[config.mk]
export PLATFORM = asap7
export DESIGN_NAME = reg_writeback
export DESIGN_NICKNAME = d
export VERILOG_FILES = /design/src/rtl/reg_writeback_pkg.sv /design/src/rtl/reg_writeback_wait_counter.sv /design/src/rtl/reg_writeback.sv
export SDC_FILE = /design/constraint.sdc
export NUM_CORES = 1
export LEC_CHECK = 0
export ABC_AREA = 1
export BUFFER_PORTS_ARGS = -buffer_cell BUFx2_ASAP7_75t_R
export CAP_MARGIN = 20
export CORE_UTILIZATION = 46
export CORNER = TC
export CTS_BUF_LIST = BUFx16f_ASAP7_75t_R
export DETAILED_ROUTE_END_ITERATION = 16
export GPL_TIMING_DRIVEN = 0
export PLACE_DENSITY = 0.76
export SLEW_MARGIN = 30
export SYNTH_ARGS = -nofsm -noshare
export SYNTH_HDL_FRONTEND = slang
export SYNTH_SLANG_ARGS = --single-unit
[constraint.sdc]
# times in ps, capacitances in fF
create_clock -name clk -period 260 [get_ports clk]
set_clock_uncertainty 5 [all_clocks]
set_input_delay 13 -clock clk [delete_from_list [all_inputs] [get_ports clk]]
set_output_delay 13 -clock clk [all_outputs]
set_load 10 [all_outputs]
[src/rtl/reg_writeback_pkg.sv]
// Shared encodings for the writeback stage: phase bit indices, result-source selects, FSM states.
// Used by the sequencer and decoder as well as reg_writeback.
package reg_writeback_pkg;

    localparam int unsigned PH_F = 0;
    localparam int unsigned PH_R = 1;
    localparam int unsigned PH_X = 2;
    localparam int unsigned PH_M = 3;
    localparam int unsigned PH_W = 4;

    localparam logic [1:0] WB_ALU  = 2'd0;
    localparam logic [1:0] WB_MEM  = 2'd1;
    localparam logic [1:0] WB_LINK = 2'd2;
    localparam logic [1:0] WB_RSV  = 2'd3;

    typedef enum logic [1:0] {
        ST_IDLE,
        ST_PEND,
        ST_WMEM,
        ST_READY
    } wb_state_e;

endpackage

[src/rtl/reg_writeback_wait_counter.sv]
// Load-wait counter for the writeback stage: clear, enable, and a flag that is high when the
// next increment lands on MEM_TIMEOUT.
module wb_wait_counter #(
    parameter int unsigned TW          = 4,
    parameter int unsigned MEM_TIMEOUT = 15
) (
    input  logic clk,
    input  logic n_rst,
    input  logic clr_i,
    input  logic en_i,
    output logic tc_o
);

    logic [TW-1:0] count_q;
    logic [TW-1:0] count_d;

    always_comb begin
        count_d = count_q;
        if (clr_i) begin
            count_d = '0;
        end else if (en_i) begin
            count_d = count_q + 1'b1;
        end
    end

    always_ff @(posedge clk or negedge n_rst) begin
        if (!n_rst) begin
            count_q <= '0;
        end else begin
            count_q <= count_d;
        end
    end

    assign tc_o = (count_q == TW'(MEM_TIMEOUT - 1));

endmodule

[src/rtl/reg_writeback.sv]
// Write side of the 8x32 register file: captures dst/result in x, waits for load data in m,
// drives wa/wd/we in w. Define R0_ZERO_EN to suppress writes to register 0.
module reg_writeback
    import reg_writeback_pkg::*;
#(
    parameter int unsigned N           = 32,
    parameter int unsigned AW          = 3,
    parameter int unsigned MEM_TIMEOUT = 15,
    parameter int unsigned TW          = 4
) (
    input  logic          clk,
    input  logic          n_rst,
    input  logic [4:0]    phase,
    input  logic          wb_en,
    input  logic [1:0]    wb_sel,
    input  logic [AW-1:0] dst,
    input  logic [N-1:0]  alu_res,
    input  logic [N-1:0]  pc_link,
    input  logic [N-1:0]  mem_rdata,
    input  logic          mem_valid,
    output logic          stall,
    output logic [AW-1:0] wa,
    output logic [N-1:0]  wd,
    output logic          we,
    output logic [1:0]    err
);

    wb_state_e     state_q, state_d;
    logic [AW-1:0] addr_q, addr_d;
    logic [N-1:0]  data_q, data_d;
    logic [1:0]    err_q, err_d;
    logic          cnt_clr, cnt_en, cnt_tc;
    logic          phase_ok;
    logic          wr_ok;

    assign phase_ok = $onehot(phase);

    wb_wait_counter #(
        .TW          (TW),
        .MEM_TIMEOUT (MEM_TIMEOUT)
    ) u_wait (
        .clk   (clk),
        .n_rst (n_rst),
        .clr_i (cnt_clr),
        .en_i  (cnt_en),
        .tc_o  (cnt_tc)
    );

    always_ff @(posedge clk or negedge n_rst) begin
        if (!n_rst) begin
            state_q <= ST_IDLE;
            addr_q  <= '0;
            data_q  <= '0;
            err_q   <= '0;
        end else begin
            state_q <= state_d;
            addr_q  <= addr_d;
            data_q  <= data_d;
            err_q   <= err_d;
        end
    end

    always_comb begin
        state_d = state_q;
        addr_d  = addr_q;
        data_d  = data_q;
        err_d   = err_q;
        cnt_clr = 1'b0;
        cnt_en  = 1'b0;
        if (phase_ok) begin
            if (phase[PH_X]) begin
                if (wb_en) begin
                    // A capture over an unretired write replaces it and flags the overrun.
                    if (state_q != ST_IDLE) begin
                        err_d[1] = 1'b1;
                    end
                    addr_d = dst;
                    if (wb_sel == WB_MEM) begin
                        state_d = ST_WMEM;
                        cnt_clr = 1'b1;
                    end else begin
                        state_d = ST_READY;
                        data_d  = (wb_sel == WB_LINK) ? pc_link : alu_res;
                    end
                end else begin
                    state_d = ST_IDLE;
                end
            end else if (phase[PH_M] && state_q == ST_WMEM) begin
                if (mem_valid) begin
                    data_d  = mem_rdata;
                    state_d = ST_READY;
                end else begin
                    cnt_en = 1'b1;
                    if (cnt_tc) begin
                        state_d  = ST_IDLE;
                        err_d[0] = 1'b1;
                    end
                end
            end else if (phase[PH_W]) begin
                if (state_q == ST_WMEM) begin
                    err_d[0] = 1'b1;
                end
                state_d = ST_IDLE;
            end
        end
    end

`ifdef R0_ZERO_EN
    assign wr_ok = (addr_q != '0);
`else
    assign wr_ok = 1'b1;
`endif

    always_comb begin
        stall = 1'b0;
        we    = 1'b0;
        if (phase_ok) begin
            stall = phase[PH_M] && (state_q == ST_WMEM) && !mem_valid;
            we    = phase[PH_W] && ((state_q == ST_READY) || (state_q == ST_PEND)) && wr_ok;
        end
    end

    assign wa  = addr_q;
    assign wd  = data_q;
    assign err = err_q;

endmodule
==> results of run 1 <==
flip-flops by register name, summed over array words and instances (netlist names):
name,count
u_wait.count_q,4
wd,32
state_q,2
wa,3
err,2
path summary, 6_finish.rpt:
check	endpoint	from	cells past startpoint
min in group asynchronous	err[1]	n_rst	1
max in group asynchronous	wd[29]	n_rst	1
worst min register to register	err[1]	err[1]	1
worst max register to register	wd[31]	state_q[1]	8
worst min-delay path	wa[0]	dst[0]	3
worst max-delay path	wd[31]	state_q[1]	8
logic make-up (layout without fill, tap and decap cells):
| family | Yosys count | after routing | share of synthesized area [%] |
|---|---|---|---|
| other | 1 | 43 | 0.0898 |
| and+or+nand+nor | 39 | 39 | 8.29 |
| xor gates and xnor gates | 2 | 2 | 0.688 |
| DFF | 43 | 43 | 33.5 |
| buffers and inverters | 117 | 316 | 13.7 |
| adders and majority gates | 1 | 1 | 0.419 |
| AOI/OAI and AO/OA | 182 | 182 | 43.3 |
layer usage:
metal  vias to the layer above  share of wire, %
M3                         311                48
M4                          71                13
M6                           0                 0
M7                           -                 0
M1                        1700                 -
M2                        2250                33
M5                           0               5.6
repair_timing:
action	4_1_cts	5_1_grt
cloned	1	2
hold buffers	32	0
resized for setup	13	8
pin swaps	6	4
endpoints found under the hold margin	32	0
setup buffers	8	4
endpoints found under the setup margin	32	31
through the flow:
stage               setup slack (ps)  hold WS [ps]  utilization [%]
floorplan                    -0.0268         -13.2                -
global placement               -35.0          33.5             61.9
detailed placement             -35.6          33.8             61.9
CTS                            0.162          1.31             66.9
global route                   -7.57         0.869             67.8
finish                         -1.39          1.52             67.8
worst reg2reg max path: stages (launching register included):
cell	delay [ps]
DFFASRHQNx1	67
INVx2	18
NAND3x2	27
NOR2x2	22
AOI22x1	27
BUFx6f	28
BUFx12f	21
OAI21x1	16
OAI21x1	10
cell usage in the layout, fill, tap and decap left out:
cell type	n
AOI22x1	33
NAND3x1	4
BUFx4f	2
BUFx12f	5
OAI21x1	72
OR4x1	1
DFFASRHQNx1	43
XOR2x2	1
BUFx2	196
BUFx3	12
NAND2x1	7
NOR2x2	3
AND2x2	2
AO21x1	37
NOR2x1	12
NAND3x2	1
AND3x1	7
NAND2x2	1
INVx2	4
BUFx6f	5
AOI21x1	40
FAx1	1
OR2x6	1
BUFx16f	5
TIEHIx1	43
INVx1	87
XNOR2x1	1
cell type report:
type                            count  area, µm²  area share, %
Timing Repair Buffer              193       14.5           20.9
Inverter                           89       3.92           5.64
Clock inverter                      2      0.117          0.168
Buffer                             27       3.08           4.43
Tap cell                           74       2.16           3.11
Multi-Input combinational cell    224       25.9           37.3
Tie cell                           43       1.88           2.71
Sequential cell                    43       16.3           23.5
Clock buffer                        5       1.60           2.31
power by group through the flow:
stage / clock, mW / sequential, mW / combinational (mW)
finish: 0.210 / 0.303 / 0.669
global route: 0.219 / 0.306 / 0.696
CTS: 0.213 / 0.303 / 0.661
detailed placement: 0 / 0.307 / 0.641
global placement: 0 / 0.306 / 0.635
floorplan: 0 / 0.304 / 0.510
==> run metrics, run 1 <==
diode count=0; Clock Tree Root=BUFx16f; P_leak=51.0 nW; crit end category=flip-flop; top post-synthesis cells by area=DFFASRHQNx1 (33%), OAI21x1 (17%), AOI22x1 (9.9%); DR pass1 iterations=4; M3 Usage GRT=20.9%; synth unique cells=25; synth warn=1; CTS Buf Count=5; synthesized cell area=48.7 µm²; Core Footprint=102 µm²; max incr delay on CP=67 ps; clock buffer depth=2; All-Layer GR Usage=9.99%; Crit path top cell by count=OAI21x1; grt ovf=0; max_cap viols=0; Worst setup SP type=flip-flop; net switching power=0.573 mW; setup slack, reg-to-reg=-1 ps; Seq pwr share=25.6%; CTS Sinks=43; Crit-path slowest cell=DFFASRHQNx1; RSZ-0062 raised after global routing=yes; M3 Wirelength=600 µm; worst path cell trace=INVx2, NAND3x2, NOR2x2, AOI22x1, BUFx6f, BUFx12f, OAI21x1, OAI21x1; vias=4332; Logic pwr share=56.6%; WL M4=159 µm; final hold violations=0; DP Area=63.4 µm²; Synth Flop Type=DFFASRHQNx1; failing checks=setup timing; Final TNS setup=-5.33 ps; Max Transition Viols Final=0; wire length on M2=413 µm; Yosys reg bits=43; global-route track usage on M2=20.1%; hold crit path type=in2reg; largest delay contributor family on the critical path=flip-flops; Setup CP Type=reg2reg; Async SR Flop Fraction=100%; Avg Cell Area, Syn=0.127 µm²; WP data arrival=277 ps; Via density=6.19; GR peak layer=M3; IO Count=149; CTS tree=built; Post-Layout Inst Area=69.5 µm²; Tcrit/Tclk final=101%; post-route minimum period=261 ps; Starting Density=47.5%; crit-path max FO=10; FILL cells=578; PnR worst setup slack=-1.39 ps; wire per inst=1.78 µm; Synth area leader=DFFASRHQNx1; std cell rows=37; worst-margin pin slew=198 ps; synth cell count leaders=INVx1 (87), OAI21x1 (72), DFFASRHQNx1 (43); Skew-Pair Late Insertion Delay=41 ps; iteration-0 DRC count of the detailed router=49; vias in the first global route=4382; I/O Buffers=146; max_slew headroom=38.2%; post-route antenna net violation count=0; die width=12.3 µm; total die area=151 µm²; Worst-path clk slew=11 ps; Post-Route WL=1.24 mm; Placer Congestion=0.533; M4 Usage GRT=4.17%; total power=1.18 mW; sw frac=48.4%; Clock Power Share=17.8%; largest net degree at the start of global routing=44; H-tree levels=2; share of layout cells above drive strength 1=38.0%; drc violations=0; most common cell in the netlist=INVx1; Yosys top cell area share=33.5%; Final Net Count=737; area grow syn2layout=42.6%; CP bufs+invs=3; VDD IR max=6.46 mV; CP Data Required Time=276 ps; Layout Cells excl Fill=700; internal power=0.610 mW; placed cell count=647; HPWL Detailed=949 µm; first-pass GRT wire length=1.94 mm; run status=finished, violations left; P per Cell Area=17000 mW/mm²; Die Ht=12.3 µm; Mapped Cells=385; FMAX=3830 MHz; Seq/Total Area, Yosys=33.5%; Final Setup Violations=7
(Power assumes the default switching activity.)
==> run 2, diff against run 1 <==
--- a/config.mk
+++ b/config.mk
@@ -14,6 +14,7 @@
 export DETAILED_ROUTE_END_ITERATION = 16
 export GPL_TIMING_DRIVEN = 0
 export PLACE_DENSITY = 0.76
+export SKIP_CTS_REPAIR_TIMING = 1
 export SLEW_MARGIN = 30
 export SYNTH_ARGS = -nofsm -noshare
 export SYNTH_HDL_FRONTEND = slang
==> constraint.sdc (replaced) <==
# times in ps, capacitances in fF
create_clock -name clk -period 240 [get_ports clk]
set_clock_uncertainty 5 [all_clocks]
set_input_delay 12 -clock clk [delete_from_list [all_inputs] [get_ports clk]]
set_output_delay 12 -clock clk [all_outputs]
set_load 10 [all_outputs]
==> run 2 against run 1 <==
  * The run still ends with setup timing unresolved
  * Clock-buffer cell count unchanged
  * Combinational power up 9.4%
  * Wire length up 1.4%
  * Sequential cell count unchanged
  * Highest routed layer unchanged
  * Die area unchanged
  * Cell count up 1.6%
  * Largest power group unchanged
==> run metrics, run 2 (synthesis results as in run 1) <==
I/O Buffers=146 (unchanged); max_slew headroom=38.2% (about the same); CTS Buf Count=5 (unchanged); WP data arrival=269 ps (-8 ps); vias in the first global route=4246 (-3.1%); commonest non-fill, non-tap cell in the layout=BUFx2; CTS tree=built; vias=4369 (+0.85%); sw frac=48.5% (+0.12 points); Clock Tree Root=BUFx16f; Crit-path slowest cell=DFFASRHQNx1; max_cap viols=0 (unchanged); std cell rows=37 (unchanged); grt ovf=0 (unchanged); fin util=68.7% (+0.95 points); run status=finished, violations left; diode count=0 (unchanged); post-route antenna net violation count=0 (unchanged); VDD IR max=7.69 mV (+19%); IO Count=149 (unchanged); final hold violations=0 (unchanged); PnR worst setup slack=-13.2 ps (-11.8 ps); Hold Crit Start=dst[2]; wire per inst=1.77 µm (-0.20%); P per Cell Area=18400 mW/mm² (+7.8%); Final Setup Violations=37 (+30); P_leak=53.1 nW (+4.1%); Seq pwr share=25.4% (-0.2 points); net switching power=0.628 mW (+9.6%); iteration-0 DRC count of the detailed router=71 (+45%); hold crit path type=in2reg; share of layout cells above drive strength 1=39.4% (+1.4 points); total die area=151 µm² (unchanged); clock buffer depth=2 (unchanged); area grow syn2layout=44.6%; drc violations=0 (unchanged); crit-path max FO=10 (unchanged); All-Layer GR Usage=9.82% (-0.17 points); number of flip-flops in the largest register=32 (unchanged); Placer Congestion=0.540 (+1.3%); Skew-Pair Late Insertion Delay=40 ps (about the same); largest net degree at the start of global routing=44 (unchanged); Max Transition Viols Final=0 (unchanged); Crit path top cell by count=OAI21x1; worst-margin pin slew=198 ps (+0.0552 ps); HPWL Detailed=957 µm (+0.86%); FMAX=3950 MHz (+3.2%); H-tree levels=2 (unchanged); Core Footprint=102 µm² (unchanged); Post-Route WL=1.26 mm (+1.4%); Final TNS setup=-387 ps (-382 ps); Logic pwr share=56.6% (about the same); Worst-path clk slew=11 ps (about the same); Clock Power Share=18.0% (+0.2 points); max incr delay on CP=74 ps (+6 ps); failing checks=setup timing; Starting Density=47.5% (unchanged); FILL cells=562 (-2.8%); Final Net Count=747 (+1.4%); worst path cell trace=NAND3x2, NOR2x2, AOI22x1, BUFx3, BUFx6f, OAI21x1, OAI21x1; die width=12.3 µm (unchanged); Setup CP Type=reg2reg; worst reg2reg path startpoint=state_q[0]; most frequent cells in the layout=BUFx2 (195), INVx1 (86), OAI21x1 (72), DFFASRHQNx1 (43), TIEHIx1 (43); DR pass1 iterations=3 (-1); Tcrit/Tclk final=105% (+5.0 points); crit end category=flip-flop; Via density=6.14 (-0.71%); Die Ht=12.3 µm (unchanged); first-pass GRT wire length=1.93 mm (-0.41%); internal power=0.665 mW (+9.1%); CTS Sinks=43 (unchanged); Worst setup SP type=flip-flop; RSZ-0062 raised after global routing=yes; post-route minimum period=253 ps (-8.22 ps); CP Data Required Time=256 ps (-20 ps); launch point of the worst path=state_q[0]
-- run 2: through the flow --
stage	setup slack, ps	cell area (µm²)	power [mW]	hold slack (ps)	std cells
2_1_floorplan	-20.0	50.7	0.882	-14.2	427
3_3_place_gp	-57.5	63.5	1.02	32.5	647
3_5_place_dp	-58.3	63.5	1.03	32.8	647
4_1_cts	-38.0	65.3	1.26	-12.1	655
5_1_grt	-20.4	70.5	1.34	0.467	711
6_report	-13.2	70.5	1.29	0.754	711
-- run 2: routing by layer --
layer | up-vias | routed length [µm] | global-route usage [%]
M7 | - | 0 | 0
M5 | 0 | 60 | 2.80
M1 | 1719 | - | -
M2 | 2291 | 435 | 20.8
M6 | 0 | 0 | 0
M4 | 74 | 145 | 4.39
M3 | 285 | 619 | 20.0
-- run 2: area by class of cell --
type                            instances  area [µm²]  area share (%)
Clock inverter                          3       0.190           0.269
Tap cell                               74        2.16            3.06
Inverter                               89        3.94            5.59
Clock buffer                            5        1.60            2.28
Multi-Input combinational cell        224        25.9            36.7
Buffer                                 28        2.99            4.24
Sequential cell                        43        16.3            23.1
Tie cell                               43        1.88            2.67
Timing Repair Buffer                  202        15.5            22.1
-- run 2: critical path: cells and delay by family, from the launching register on --
kind / cells / cell delay [ps]
DFF: 1 / 74
and+or+nand+nor: 2 / 52
buffers and inverters: 2 / 49
AOI/OAI and AO/OA: 3 / 49
-- run 2: worst paths after layout --
| path | cells after the start | to | slack [ps] |
|---|---|---|---|
| min in group asynchronous | 1 | wa[2] | 2 |
| worst max-delay path | 7 | wd[4] | -13 |
| worst min-delay path | 3 | wa[2] | 0.8 |
| worst min register to register | 1 | err[0] | 51 |
| max in group asynchronous | 1 | wd[27] | 185 |
| worst max register to register | 7 | wd[4] | -13 |
-- run 2: power by group through the flow --
stage | registers, mW | logic, mW | clock network (mW)
6_report | 0.328 | 0.732 | 0.233
3_3_place_gp | 0.331 | 0.690 | 0
2_1_floorplan | 0.329 | 0.552 | 0
3_5_place_dp | 0.333 | 0.695 | 0
5_1_grt | 0.332 | 0.760 | 0.243
4_1_cts | 0.330 | 0.697 | 0.236
